===== config.mk =====
export PLATFORM = asap7
export DESIGN_NAME = guess_judge
export DESIGN_NICKNAME = d
export VERILOG_FILES = /design/src/rtl/guess_judge.sv
export SDC_FILE = /design/constraint.sdc
export NUM_CORES = 1
export LEC_CHECK = 0
export BUFFER_PORTS_ARGS = -buffer_cell BUFx2_ASAP7_75t_R
export CORE_ASPECT_RATIO = 1.4
export CORE_MARGIN = 0.5
export CORE_UTILIZATION = 45
export CORNER = BC
export CTS_CLUSTER_SIZE = 10
export DETAILED_ROUTE_END_ITERATION = 10
export MAX_ROUTING_LAYER = M5
export PLACE_DENSITY = 0.72
export SLEW_MARGIN = 25
export SYNTH_ARGS = -nofsm -noshare
export SYNTH_HDL_FRONTEND = slang
export SYNTH_SLANG_ARGS = --single-unit

===== constraint.sdc =====
# times in ps, capacitances in fF
create_clock -name clk -period 260 [get_ports clk]
set_input_delay 78 -clock clk [delete_from_list [all_inputs] [get_ports clk]]
set_output_delay 78 -clock clk [all_outputs]
set_load 1 [all_outputs]

===== src/rtl/guess_judge.sv =====
// rtl/guess_judge.sv - number-guessing game front end: key debounce, secret LFSR, guess compare
//
// Purpose: synchronizes and debounces the active-low submit key, emits one
// guess_pulse per accepted press, holds a secret loaded from a free-running
// LFSR and reports whether each accepted guess is too high, too low or correct.
// Once the player wins, further presses are ignored until new_game.
//
// Ports:
//   clk          system clock
//   reset        asynchronous, active-high reset
//   key_n        raw submit pushbutton, active-low, asynchronous to clk
//   new_game     single-cycle request to start a new game
//   guess        player guess, sampled on the accept cycle
//   guess_pulse  one-cycle strobe per accepted submission (feeds the guess counter)
//   too_high     last accepted guess > secret
//   too_low      last accepted guess < secret
//   correct      last accepted guess == secret; held while won
//   secret       current secret, for debug LEDs
module guess_judge #(
  parameter int         W               = 8,
  parameter int         DEBOUNCE_CYCLES = 50000,
  parameter logic [7:0] SEED            = 8'h5A
) (
  input  logic         clk,
  input  logic         reset,
  input  logic         key_n,
  input  logic         new_game,
  input  logic [W-1:0] guess,
  output logic         guess_pulse,
  output logic         too_high,
  output logic         too_low,
  output logic         correct,
  output logic [W-1:0] secret
);

  // The counter only has to reach DEBOUNCE_CYCLES-1; the acceptance happens on
  // the sample that would take it to DEBOUNCE_CYCLES.
  localparam int             CW   = (DEBOUNCE_CYCLES > 1) ? $clog2(DEBOUNCE_CYCLES) : 1;
  localparam logic [CW-1:0]  LAST = CW'(DEBOUNCE_CYCLES - 1);

  typedef enum logic [1:0] {
    S_LOAD = 2'd0,
    S_PLAY = 2'd1,
    S_WON  = 2'd2
  } state_t;

  state_t        state, state_nxt;
  logic [7:0]    lfsr;
  logic          sync1, sync2;
  logic          deb, deb_d;
  logic [CW-1:0] cnt;
  logic          press;

  logic [W-1:0]  secret_nxt;
  logic          too_high_nxt, too_low_nxt, correct_nxt, pulse_nxt;

  // Fibonacci LFSR, x^8+x^6+x^5+x^4+1; from a nonzero seed it never reaches 0.
  always_ff @(posedge clk or posedge reset) begin
    if (reset) begin
      lfsr <= SEED;
    end else begin
      lfsr <= {lfsr[6:0], lfsr[7] ^ lfsr[5] ^ lfsr[4] ^ lfsr[3]};
    end
  end

  // Two-flop synchronizer; idles at 1 (released).
  always_ff @(posedge clk or posedge reset) begin
    if (reset) begin
      sync1 <= 1'b1;
      sync2 <= 1'b1;
    end else begin
      sync1 <= key_n;
      sync2 <= sync1;
    end
  end

  // Debouncer: the debounced level only follows the synchronized key after
  // DEBOUNCE_CYCLES consecutive differing samples; any agreeing sample restarts.
  always_ff @(posedge clk or posedge reset) begin
    if (reset) begin
      deb   <= 1'b1;
      deb_d <= 1'b1;
      cnt   <= '0;
    end else begin
      deb_d <= deb;
      if (sync2 != deb) begin
        if (cnt == LAST) begin
          deb <= sync2;
          cnt <= '0;
        end else begin
          cnt <= cnt + CW'(1);
        end
      end else begin
        cnt <= '0;
      end
    end
  end

  // A press is the 1->0 edge of the debounced level, seen one cycle after it.
  assign press = deb_d & ~deb;

  always_ff @(posedge clk or posedge reset) begin
    if (reset) begin
      state       <= S_LOAD;
      secret      <= '0;
      too_high    <= 1'b0;
      too_low     <= 1'b0;
      correct     <= 1'b0;
      guess_pulse <= 1'b0;
    end else begin
      state       <= state_nxt;
      secret      <= secret_nxt;
      too_high    <= too_high_nxt;
      too_low     <= too_low_nxt;
      correct     <= correct_nxt;
      guess_pulse <= pulse_nxt;
    end
  end

  always_comb begin
    state_nxt    = state;
    secret_nxt   = secret;
    too_high_nxt = too_high;
    too_low_nxt  = too_low;
    correct_nxt  = correct;
    pulse_nxt    = 1'b0;

    // new_game wins over everything, including a press on the same edge,
    // which is dropped.
    if (new_game || state == S_LOAD) begin
      secret_nxt   = W'(lfsr);
      too_high_nxt = 1'b0;
      too_low_nxt  = 1'b0;
      correct_nxt  = 1'b0;
      state_nxt    = S_PLAY;
    end else if (state == S_PLAY && press) begin
      pulse_nxt    = 1'b1;
      too_high_nxt = (guess > secret);
      too_low_nxt  = (guess < secret);
      correct_nxt  = (guess == secret);
      if (guess == secret) begin
        state_nxt = S_WON;
      end
    end
  end

endmodule


Yosys cells after proc, flatten, opt, wreduce, memory -nomap -nowiden --
Cells that the tools add are included.
Word-level totals: RAM bits 0, latch bits 0, bits in read-only memories 0, bits of input ports 12, output and inout bits 12, register bits 42, memories 0, word-level logic and storage cells 44
Operators by class: divide/modulo/power cells 0, add/subtract/negate cells 1, equality and inequality tests 4, multipliers 0, reduce and logical (&&, ||, !) cells 7, shifts and indexed selects 0, magnitude comparators 2, mux-type cells 13, bitwise gates (word level) 5
Operator list (number):
- 16-bit two-way mux | 2
- 16-bit by 1-bit adder with 16-bit output, second input constant | 1
- 16-bit == test, second input constant | 1
- 8-bit == test | 1
- 8-bit > comparator | 1
- 8-bit < comparator | 1
- 1-bit two-way mux | 8
- 2-bit two-way mux | 3
- 2-bit AND reduction | 2
- 2-bit nonzero test | 2
- 1-bit bitwise XOR | 3
- 2-bit by 1-bit == test with 1-bit output, second input constant | 1
- 2-bit logical NOT | 1
- 1-bit bitwise AND | 1
- 1-bit logical AND | 1
- 1-bit logical OR | 1
- 1-bit inequality test | 1
- 1-bit NOT | 1

Logic depth before layout (Yosys ltp) --
Gate-level depths: netlist of run 1.
word-level depth 5, gate-level depth with buffers 6, mapped depth without buffers 5

Worst setup path after synthesis of run 1 --
Ideal clock, no wire load.
path type in2reg, from input port guess[7], to register too_high, setup time 5.7 ps, required time 254.3 ps, setup slack 54.9 ps, arrival time 199.4 ps, path buffers 0, stages 5, path through XOR2x2 > OA211x2 > OA211x2 > AO221x1 > AO32x1
Between the ends: word-level cells in the longest chain between the ends 3
Ends and longest elaborated chain:
- from (decl) | RTL line 28 | input logic [W-1:0] guess,
- 8-bit > comparator | RTL line 138 | too_high_nxt = (guess > secret);
- 1-bit two-way mux | RTL line 136 | end else if (state == S_PLAY && press) begin
- 1-bit two-way mux | RTL line 130 | if (new_game || state == S_LOAD) begin
- to (signal assigned) | RTL line 113 | too_high <= too_high_nxt;
- to (decl) | RTL line 30 | output logic too_high,
No other way between the ends. The select of a mux whose other input is x is not followed. A chain may end at the register's enable or synchronous reset.

Final worst setup path of run 1 --
from register cnt[0], to register cnt[15]
Between the ends: word-level cells in the longest chain between the ends 3, elaborated cells between the ends (all ways) 4, those cells by class add/sub: 1; eq/ne: 1; mux: 2
Ends and longest elaborated chain:
- from (decl) | RTL line 51 | logic [CW-1:0] cnt;
- from (signal assigned) | RTL line 91 | cnt <= cnt + CW'(1);
- 16-bit by 1-bit adder with 16-bit output or 16-bit == test (tied branches) | RTL line 91, 87
- 16-bit two-way mux * | RTL line 87 | if (cnt == LAST) begin
- 16-bit two-way mux * | RTL line 86 | if (sync2 != deb) begin
Every way passes the cells marked *; elsewhere a longest branch is shown, timed or not.

==> summary.txt, run 1 <==
Outcome
  – Status: finished clean

STA
  – Post-route worst setup slack: 42.0 ps
  – Worst setup skew after layout: 3.52 ps
  – RSZ-0062 raised after global routing: no
  – Highest achievable clock rate: 4590 MHz
  – Final worst-path cycle share: 83.9%
  – Worst slew margin relative to its limit: 60.2%
  – Worst hold margin: 32.9 ps
  – Final hold vios: 0
  – Slew Limit Fails: 0
  – Total negative setup slack: 0 ps
  – Time the final worst path needs with I/O delays and setup: 218 ps
  – Setup Viol. Count Final: 0
  – Pin slew with the least headroom to its limit: 128 ps

Synth
  – Cell taking the most area after synthesis: DFFASRHQNx1_ASAP7_75t_R
  – Synth cell types: 27
  – Commonest register cell after synthesis: DFFASRHQNx1_ASAP7_75t_R
  – Most instantiated library cell after synthesis: DFFASRHQNx1_ASAP7_75t_R
  – Async set-reset flop share out of synthesis: 100%
  – Number of storage elements in the synthesis netlist: 42
  – Post-synth top area share: 55.8%
  – Register area share after synthesis: 55.8%
  – Synthesized area per cell: 0.158 sq um
  – Dominant cells by area after synthesis: DFFASRHQNx1_ASAP7_75t_R, NAND2x1_ASAP7_75t_R, XOR2x2_ASAP7_75t_R, INVx1_ASAP7_75t_R, AND3x1_ASAP7_75t_R
  – Total number of yosys warnings: 1
  – Synthesized cell area: 28.5 sq um
  – Cell count after synthesis: 180
  – Top cell types by occurrence after synthesis: DFFASRHQNx1_ASAP7_75t_R, INVx1_ASAP7_75t_R, NAND2x1_ASAP7_75t_R, AND3x1_ASAP7_75t_R, OA21x2_ASAP7_75t_R

Routing
  – Vias after detailed routing: 1786
  – Final routed wirelength across all metal layers: 426 um
  – Iteration-0 DRC Markers: 45
  – DRC violations left: 0
  – Number of vias per cell after detailed routing: 5.55
  – Pre-Repair DR Iteration Count: 2
  – Routed Antenna Nets: 0
  – Per-cell routed wire length: 1.32 um

Clock network
  – Number of buffers between clock root and the deepest sink: 2
  – Count of cells resized by post-cts repair: 0
  – Register clock-pin slew on the reported worst setup and hold paths: 27 ps
  – Number of buffers added by the clock tree synthesis step: 5
  – Clk sink count: 42
  – Deepest level of the CTS H-tree: 2
  – Latest clock arrival within the worst-skew pair: 39 ps
  – Clock tree from TritonCTS: built
  – Post-CTS Hold Buffers: 0
  – Root Buffer Master: BUFx2_ASAP7_75t_R
  – Count of buffers added by post-CTS timing repair for setup: 0

Die
  – Number of primary I/O pins: 24
  – Standard-cell row count: 34
  – Initial core utilization: 46.8%
  – Horizontal extent of the die: 7.73 um
  – Die footprint: 80.5 sq um
  – Vert. Die Dim: 10.4 um
  – Core outline area: 61.0 sq um

Finish
  – Proportion of layout cells with a drive suffix above 1: 29.5%
  – Number of filler cells placed in the layout: 328
  – Net count reported at finish: 265
  – Register Area: 15.9 sq um
  – Core Util, Final: 57.3%
  – Multi-input logic area: 10.9 sq um
  – Number of non-filler instances in the completed layout: 322
  – Layout overhead on the synthesized area: 22.5%
  – Inserted Diodes: 0

Global routing
  – Wire length of the first global-routing pass: 723 um
  – GR M3 Demand/Resource: 14.4%
  – M4 routing resource usage after global routing: 1.90%
  – Overall fraction of global-route tracks in use: 9.37%
  – GR M2 Demand/Resource: 16.2%
  – GRT overflow: 0
  – Maximum number of pins on one net before global-route repair: 20
  – Via count of the first global-routing pass: 1670
  – Busiest grt layer: M2

Power
  – Maximum ir drop on the vdd rail: 2.93 mV
  – Leakage power total: 15.1 nW
  – Power per Cell Area: 10400 nW/um^2

Placement
  – Number of buffers inserted by port buffering: 23
  – DPL Wire Length: 327 um
  – Placed instance count: 314
  – Post-placement setup slack: 37.1 ps
  – RePlAce Congestion: 0.525

Worst setup path
  – Data arrival time of the critical path: 245 ps
  – Kind of critical path: flip-flop to flip-flop
  – Crit end category: flip-flop
  – CP max FO: 9
  – Startpoint type of the worst setup path: flip-flop
  – Data required time of the critical path: 287 ps

Hold path
  – Worst min-delay path class: flip-flop to flip-flop

Run
  – Max-Cap Viols: 0
## flip-flops by register name (all words and copies together), names as in the netlist
signal       cells
cnt             16
correct          1
deb              1
deb_d            1
guess_pulse      1
lfsr             8
secret           8
state            2
sync1            1
sync2            1
too_high         1
too_low          1
## layout by cell type, fill, tap and decap left out
master | Yosys | routed
OA21x2_ASAP7_75t_R | 10 | 10
OA211x2_ASAP7_75t_R | 3 | 3
OAI22x1_ASAP7_75t_R | 1 | 1
DFFASRHQNx1_ASAP7_75t_R | 42 | 42
NOR3x1_ASAP7_75t_R | 1 | 1
BUFx8_ASAP7_75t_R | 0 | 1
AND2x2_ASAP7_75t_R | 5 | 5
OAI21x1_ASAP7_75t_R | 2 | 2
BUFx12_ASAP7_75t_R | 0 | 1
AND2x4_ASAP7_75t_R | 1 | 1
MAJx2_ASAP7_75t_R | 2 | 2
TIEHIx1_ASAP7_75t_R | 1 | 42
AND3x1_ASAP7_75t_R | 12 | 12
OR2x2_ASAP7_75t_R | 7 | 7
AO221x1_ASAP7_75t_R | 2 | 2
AO32x1_ASAP7_75t_R | 3 | 3
AO22x1_ASAP7_75t_R | 1 | 1
XNOR2x2_ASAP7_75t_R | 3 | 3
XNOR2x1_ASAP7_75t_R | 1 | 1
OR3x1_ASAP7_75t_R | 7 | 7
NAND2x1_ASAP7_75t_R | 23 | 23
NOR2x1_ASAP7_75t_R | 1 | 1
BUFx3_ASAP7_75t_R | 0 | 4
INVx1_ASAP7_75t_R | 32 | 32
AOI21x1_ASAP7_75t_R | 1 | 1
OR4x1_ASAP7_75t_R | 4 | 4
AND4x1_ASAP7_75t_R | 4 | 4
XOR2x2_ASAP7_75t_R | 9 | 9
BUFx2_ASAP7_75t_R | 1 | 29
## per-layer routing
layer	routed length [um]	part of all wire (%)
M2	160	38
M3	225	53
M4	24	5.6
M5	15	3.5
M6	0	0
M7	0	0
## kinds of logic after synthesis
| family | Yosys count | synth area share [%] |
|---|---|---|
| other cells | 1 | 0.153 |
| flops | 42 | 55.8 |
| xor+xnor | 13 | 7.36 |
| compound gates | 23 | 9.25 |
| fa+ha+maj | 2 | 0.920 |
| buf+inv | 34 | 5.67 |
| simple gates | 65 | 20.8 |
## final timing paths
kind / startpoint / endpoint / slack [ps] / cells after the start
min in group asynchronous: reset / cnt[0]$_DFF_PP0_ / 65 / 2
max in group asynchronous: reset / cnt[13]$_DFF_PP0_ / 129 / 3
setup / recovery: cnt[0]$_DFF_PP0_ / cnt[15]$_DFF_PP0_ / 42 / 5
hold reg to reg: lfsr[1]$_DFF_PP1_ / lfsr[2]$_DFF_PP0_ / 33 / 1
hold / removal: lfsr[1]$_DFF_PP1_ / lfsr[2]$_DFF_PP0_ / 33 / 1
setup reg to reg: cnt[0]$_DFF_PP0_ / cnt[15]$_DFF_PP0_ / 42 / 5
## report_power, final
part,internal [W],switching [W],total (W)
Clock,0.0000742,0.0000763,0.000150
Combinational,0.0000265,0.0000270,0.0000535
Sequential,0.000152,0.00000692,0.000159
Total,0.000253,0.000110,0.000363
## worst max-delay path, stage by stage, from the launching register on
cell                     delay [ps]
DFFASRHQNx1_ASAP7_75t_R          58
OR4x1_ASAP7_75t_R                49
OR4x1_ASAP7_75t_R                41
OR3x1_ASAP7_75t_R                29
XNOR2x1_ASAP7_75t_R              11
AND2x4_ASAP7_75t_R               15
## per-stage QoR
stage,instance area (sq um),total power [W]
6_report,34.9,0.000363
5_1_grt,34.9,0.000375
4_1_cts,34.9,0.000365
3_5_place_dp,34.1,0.000218
3_3_place_gp,34.1,0.000217
2_1_floorplan,30.3,0.000203
## final cells by class
class,count,share of cell area [%]
Multi-Input combinational cell,103,31.3
Tap cell,68,5.67
Sequential cell,42,45.6
Clock buffer,8,2.42
Tie cell,42,5.26
Inverter,32,4.01
Timing Repair Buffer,27,5.80
Power figures use the tool's default switching activity.
==> inputs of run 2 (changes only) <==
Settings changed: PLACE_DENSITY 0.72 to 0.74.
Clock period 260 ps to 180 ps, I/O delays scaled along.
==> summary.txt, run 2 (synthesis gave the netlist of run 1 again) <==
Routing
  – Vias after detailed routing: 1900 (was 1786)
  – Routed wl M4: 37 um (was 24 um)
  – Routed length on M2: 159 um (was 160 um)
  – Per-cell routed wire length: 1.25 um (was 1.32 um)
  – DRC violations left: 0 (unchanged)
  – Routed M3 length: 228 um (was 225 um)
  – Routed Antenna Nets: 0 (unchanged)
  – Iteration-0 DRC Markers: 29 (was 45)
  – Number of vias per cell after detailed routing: 5.38 (was 5.55)
  – Top layer in use: M5 (unchanged)
  – Pre-Repair DR Iteration Count: 3 (was 2)
  – Final routed wirelength across all metal layers: 442 um (was 426 um)

Worst setup path
  – Data required time of the critical path: 211 ps (was 287 ps)
  – CP max FO: 4 (was 9)
  – Library cell contributing the largest single delay on the critical path: DFFASRHQNx1_ASAP7_75t_R (unchanged)
  – Startpoint type of the worst setup path: flip-flop (unchanged)
  – Cell occurring most often along the worst timing path: OR4x1_ASAP7_75t_R (unchanged)
  – Number of buffer and inverter instances along the worst setup path: 0 (unchanged)
  – Setup slack, reg-to-reg: -4 ps (was 42 ps)
  – Longest individual stage delay on the worst path: 47 ps (was 58 ps)
  – Dominant delay contributor by cell family on the critical path: simple AND/OR/NAND/NOR gates (unchanged)
  – Crit end category: flip-flop (unchanged)
  – Data arrival time of the critical path: 215 ps (was 245 ps)
  – Crit path cell chain: OR4x1 -> OR4x1 -> OR3x1 -> XNOR2x1 -> AND2x4 (unchanged)
  – Kind of critical path: flip-flop to flip-flop (unchanged)

Die
  – Vert. Die Dim: 10.4 um (unchanged)
  – Die footprint: 80.5 sq um (unchanged)
  – Horizontal extent of the die: 7.73 um (unchanged)
  – Initial core utilization: 46.8% (unchanged)
  – Core outline area: 61.0 sq um (unchanged)
  – Number of primary I/O pins: 24 (unchanged)
  – Standard-cell row count: 34 (unchanged)

Run
  – Max-Cap Viols: 0 (unchanged)

Finish
  – Register Area: 15.9 sq um (unchanged)
  – Proportion of layout cells with a drive suffix above 1: 39.6% (was 29.5%)
  – Net count reported at finish: 296 (was 265)
  – Number of filler cells placed in the layout: 336 (was 328)
  – Register name with the most flops: cnt (unchanged)
  – Flip-flop count of the largest register, all copies and words added: 16 (unchanged)
  – Commonest cells after routing, fill and taps aside: DFFASRHQNx1_ASAP7_75t_R, TIEHIx1_ASAP7_75t_R, BUFx3_ASAP7_75t_R, INVx1_ASAP7_75t_R (was DFFASRHQNx1_ASAP7_75t_R, TIEHIx1_ASAP7_75t_R, INVx1_ASAP7_75t_R, BUFx2_ASAP7_75t_R, NAND2x1_ASAP7_75t_R)
  – Inserted Diodes: 0 (unchanged)
  – Leading registers by flop count: cnt (16), lfsr (8), secret (8) (unchanged)
  – Layout overhead on the synthesized area: 32.2% (was 22.5%)
  – Core Util, Final: 61.8% (was 57.3%)
  – Multi-input logic area: 11.0 sq um (was 10.9 sq um)

STA
  – Worst slew margin relative to its limit: 80.9% (was 60.2%)
  – Final hold vios: 0 (unchanged)
  – Highest achievable clock rate: 5420 MHz (was 4590 MHz)
  – Worst setup skew after layout: 4.07 ps (was 3.52 ps)
  – RSZ-0062 raised after global routing: yes (was no)
  – Pin slew with the least headroom to its limit: 61.1 ps (was 128 ps)
  – Total negative setup slack: -5.38 ps (was 0 ps)
  – Time the final worst path needs with I/O delays and setup: 184 ps (was 218 ps)
  – Setup Viol. Count Final: 2 (was 0)
  – Final worst-path cycle share: 102% (was 83.9%)
  – Slew Limit Fails: 0 (unchanged)
  – Post-route worst setup slack: -4.46 ps (was 42.0 ps)

Outcome
  – Failing checks: negative setup slack
  – Status: complete, but fails checks (was finished clean)

Global routing
  – Wire length of the first global-routing pass: 759 um (was 723 um)
  – Overall fraction of global-route tracks in use: 9.68% (was 9.37%)
  – Via count of the first global-routing pass: 1823 (was 1670)
  – GRT overflow: 0 (unchanged)
  – Maximum number of pins on one net before global-route repair: 43 (was 20)

Placement
  – RePlAce Congestion: 0.533 (was 0.525)
  – Post-placement setup slack: -19.1 ps (was 37.1 ps)
  – Number of buffers inserted by port buffering: 23 (unchanged)
  – DPL Wire Length: 330 um (was 327 um)

Clock network
  – Latest clock arrival within the worst-skew pair: 41 ps (was 39 ps)
  – Clock tree from TritonCTS: built (unchanged)
  – Root Buffer Master: BUFx2_ASAP7_75t_R (unchanged)
  – Clk sink count: 42 (unchanged)
  – Number of buffers added by the clock tree synthesis step: 5 (unchanged)
  – Number of buffers between clock root and the deepest sink: 2 (unchanged)
  – Register clock-pin slew on the reported worst setup and hold paths: 31 ps (was 27 ps)
  – Deepest level of the CTS H-tree: 2 (unchanged)
  – Post-CTS Hold Buffers: 0 (unchanged)

Power
  – Power per Cell Area: 13200 nW/um^2 (was 10400 nW/um^2)
  – Leakage power total: 18.9 nW (was 15.1 nW)
  – Post-route total power: 0.000498 W (was 0.000363 W)
  – Maximum ir drop on the vdd rail: 3.37 mV (was 2.93 mV)

Hold path
  – Worst min-delay path class: primary input to flip-flop (was flip-flop to flip-flop)
run 2: changes by cell type in the layout (fill, tap and decap cells not counted), sizes merged:
cell and change:
INV +3, BUF +28
run 2: stage by stage:
step | hold slack, ps | cells | area, sq um
floorplan | 30.8 | 221 | 30.3
global placement | 31.1 | 336 | 36.1
detailed placement | 31.5 | 336 | 36.1
CTS | 8.05 | 347 | 37.1
global route | 6.39 | 353 | 37.7
finish | 8.52 | 353 | 37.7
run 2: what timing repair did:
item / 4_1_cts / 5_1_grt
gates resized for setup: 5 / 7
setup endpoints to repair: 10 / 17
pin swaps: 5 / 10
setup buffers: 4 / 6
run 2: area by class of cell:
class / count / share of cell area (%)
tie cells: 42 / 4.87
multi-input cells: 103 / 29.2
clock inverters: 3 / 0.657
repair buffers: 58 / 12.9
clock buffers: 5 / 0.967
well taps: 68 / 5.26
flip-flops and latches: 42 / 42.2
inverters: 32 / 3.91
run 2: worst paths after layout:
| path | from | to | cells past startpoint |
|---|---|---|---|
| min in group asynchronous | reset | state[0]$_DFFE_PP0P_ | 3 |
| setup / recovery | cnt[0]$_DFF_PP0_ | cnt[15]$_DFF_PP0_ | 5 |
| hold / removal | key_n | sync1$_DFF_PP1_ | 1 |
| hold reg to reg | sync1$_DFF_PP1_ | sync2$_DFF_PP1_ | 1 |
| max in group asynchronous | reset | lfsr[6]$_DFF_PP1_ | 3 |
| setup reg to reg | cnt[0]$_DFF_PP0_ | cnt[15]$_DFF_PP0_ | 5 |
run 2: metal layers:
layer / track usage, % / vias to the layer above
M1: - / 745
M2: 16.6 / 1041
M3: 15.0 / 92
M4: 1.69 / 22
M5: 3.23 / 0
M6: - / 0
M7: - / -
run 2: report_power, final:
part / internal, W / total (W) / switching, W / leakage, nW
clock: 0.0000494 / 0.000174 / 0.000124 / 0.397
combinational: 0.0000516 / 0.0000989 / 0.0000473 / 14.1
sequential: 0.000220 / 0.000225 / 0.00000560 / 4.38
==> inputs of run 3 (changes only) <==
Settings changed: RECOVER_POWER set to 50.
==> summary.txt, run 3 (synthesis gave the netlist of run 1 again) <==
Clock network
  – Root Buffer Master: BUFx2_ASAP7_75t_R (unchanged)
  – Deepest level of the CTS H-tree: 2 (unchanged)
  – Number of buffers between clock root and the deepest sink: 2 (unchanged)
  – Clock tree from TritonCTS: built (unchanged)
  – Number of buffers added by the clock tree synthesis step: 5 (unchanged)
  – Clk sink count: 42 (unchanged)
  – Latest clock arrival within the worst-skew pair: 41 ps (about the same)
  – Register clock-pin slew on the reported worst setup and hold paths: 31 ps (about the same)

STA
  – Highest achievable clock rate: 5420 MHz (about the same)
  – Slew Limit Fails: 0 (unchanged)
  – Final worst-path cycle share: 102% (about the same)
  – Worst setup skew after layout: 4.07 ps (about the same)
  – Worst slew margin relative to its limit: 53.2% (was 80.9%)
  – RSZ-0062 raised after global routing: yes (unchanged)
  – Post-route worst setup slack: -4.37 ps (was -4.46 ps)
  – Pin slew with the least headroom to its limit: 150 ps (was 61.1 ps)
  – Final hold vios: 0 (unchanged)
  – Setup Viol. Count Final: 2 (unchanged)
  – Time the final worst path needs with I/O delays and setup: 184 ps (about the same)

Die
  – Initial core utilization: 46.8% (unchanged)
  – Standard-cell row count: 34 (unchanged)
  – Die footprint: 80.5 sq um (unchanged)
  – Vert. Die Dim: 10.4 um (unchanged)
  – Number of primary I/O pins: 24 (unchanged)
  – Core outline area: 61.0 sq um (unchanged)
  – Horizontal extent of the die: 7.73 um (unchanged)

Routing
  – Vias after detailed routing: 1892 (was 1900)
  – Per-cell routed wire length: 1.24 um (was 1.25 um)
  – Routed length on M2: 159 um (unchanged)
  – Pre-Repair DR Iteration Count: 3 (unchanged)
  – Top layer in use: M5 (unchanged)
  – DRC violations left: 0 (unchanged)
  – Routed wl M4: 36 um (was 37 um)
  – Routed M3 length: 225 um (was 228 um)
  – Number of vias per cell after detailed routing: 5.36 (was 5.38)
  – Final routed wirelength across all metal layers: 439 um (was 442 um)
  – Iteration-0 DRC Markers: 29 (unchanged)
  – Routed Antenna Nets: 0 (unchanged)

Power
  – Post-route total power: 0.000497 W (was 0.000498 W)
  – Internal power contribution: 0.000320 W (was 0.000321 W)
  – Leakage power total: 18.8 nW (was 18.9 nW)
  – Flop pwr share: 45.3% (was 45.2%)
  – Proportion of power drawn by the clock network: 34.9% (about the same)
  – Maximum ir drop on the vdd rail: 3.37 mV (about the same)
  – Psw: 0.000177 W (about the same)
  – Power per Cell Area: 13200 nW/um^2 (about the same)
  – Share of total power consumed by net switching: 35.6% (about the same)
  – Combinational fraction of design power: 19.7% (was 19.9%)

Worst setup path
  – CP max FO: 4 (unchanged)
  – Data required time of the critical path: 211 ps (about the same)
  – Kind of critical path: flip-flop to flip-flop (unchanged)
  – Crit end category: flip-flop (unchanged)
  – Data arrival time of the critical path: 215 ps (about the same)
  – Startpoint type of the worst setup path: flip-flop (unchanged)

Global routing
  – Via count of the first global-routing pass: 1823 (unchanged)
  – GRT overflow: 0 (unchanged)
  – Wire length of the first global-routing pass: 759 um (unchanged)
  – Maximum number of pins on one net before global-route repair: 43 (unchanged)
  – Overall fraction of global-route tracks in use: 9.68% (unchanged)

Placement
  – RePlAce Congestion: 0.533 (unchanged)
  – DPL Wire Length: 330 um (unchanged)
  – Number of buffers inserted by port buffering: 23 (unchanged)
  – Cell area after placement: 36.1 sq um (unchanged)

Finish
  – Flip-flop count of the largest register, all copies and words added: 16 (unchanged)
  – Core Util, Final: 61.7% (was 61.8%)
  – Final Instance Area: 37.6 sq um (was 37.7 sq um)
  – Net count reported at finish: 296 (unchanged)
  – Commonest cells after routing, fill and taps aside: DFFASRHQNx1_ASAP7_75t_R, TIEHIx1_ASAP7_75t_R, BUFx3_ASAP7_75t_R, INVx1_ASAP7_75t_R, BUFx2_ASAP7_75t_R (was DFFASRHQNx1_ASAP7_75t_R, TIEHIx1_ASAP7_75t_R, BUFx3_ASAP7_75t_R, INVx1_ASAP7_75t_R)
  – Proportion of layout cells with a drive suffix above 1: 39.6% (unchanged)
  – Register name with the most flops: cnt (unchanged)
  – Inserted Diodes: 0 (unchanged)
  – Leading registers by flop count: cnt (16), lfsr (8), secret (8) (unchanged)
  – Layout overhead on the synthesized area: 32.0% (was 32.2%)

Run
  – Max-Cap Viols: 0 (unchanged)

Hold path
  – Worst min-delay path class: primary input to flip-flop (unchanged)

Outcome
  – Failing checks: negative setup slack (unchanged)
  – Status: complete, but fails checks (unchanged)
[run 3: changes by cell type in the layout (fill, tap and decap cells not counted)]
cell	before	now
BUFx2_ASAP7_75t_R	23	24
BUFx6f_ASAP7_75t_R	1	0
[run 3: area by class of cell]
type | count | area, sq um
flip-flops and latches | 42 | 15.9
multi-input cells | 103 | 11.0
clock buffers | 5 | 0.365
inverters | 32 | 1.47
tie cells | 42 | 1.84
well taps | 68 | 1.98
fillers | 338 | 23.3
repair buffers | 58 | 4.80
clock inverters | 3 | 0.248
[run 3: through the flow]
stage | hold slack [ps] | cells | setup slack, ps | TNS, ps
floorplan | 30.8 | 221 | -14.8 | -39.8
finish | 8.53 | 353 | -4.37 | -4.75
CTS | 8.05 | 347 | -5.23 | -11.8
global placement | 31.1 | 336 | -18.3 | -40.0
detailed placement | 31.5 | 336 | -19.1 | -45.4
global route | 6.39 | 353 | -9.04 | -45.7
[run 3: what timing repair did]
item | in CTS | in global routing
hold buffers | 0 | 0
endpoints found under the setup margin | 10 | 17
pin swaps | 5 | 10
setup buffers | 4 | 6
gates resized for setup | 5 | 7
gates cloned | 0 | 0
[run 3: final timing paths]
check / start / end / slack (ps) / cells past startpoint
setup reg to reg: cnt[0]$_DFF_PP0_ / cnt[15]$_DFF_PP0_ / -4 / 5
max in group asynchronous: reset / lfsr[4]$_DFF_PP1_ / 66 / 3
setup / recovery: cnt[0]$_DFF_PP0_ / cnt[15]$_DFF_PP0_ / -4 / 5
min in group asynchronous: reset / cnt[1]$_DFF_PP0_ / 50 / 3
hold / removal: key_n / sync1$_DFF_PP1_ / 9 / 1
hold reg to reg: sync1$_DFF_PP1_ / sync2$_DFF_PP1_ / 30 / 1
[run 3: worst max-delay path, cell delays in order, from the launching register on]
cell                     delay, ps
DFFASRHQNx1_ASAP7_75t_R         47
OR4x1_ASAP7_75t_R               36
OR4x1_ASAP7_75t_R               35
OR3x1_ASAP7_75t_R               29
XNOR2x1_ASAP7_75t_R             12
AND2x4_ASAP7_75t_R              15
[run 3: routing by layer]
metal / vias to the layer above / track usage (%)
M4: 21 / 1.69
M2: 1032 / 16.6
M6: 0 / -
M3: 94 / 15.0
M1: 745 / -
M5: 0 / 3.23
M7: - / -
[run 3: power by group through the flow]
stage / sequential (W) / combinational [W] / clock (W)
after floorplan: 0.000236 / 0.0000579 / 0
after global placement: 0.000233 / 0.0000881 / 0
after detailed placement: 0.000233 / 0.0000890 / 0
after CTS: 0.000226 / 0.0000926 / 0.000176
after global routing: 0.000226 / 0.000103 / 0.000186
final: 0.000225 / 0.0000981 / 0.000174
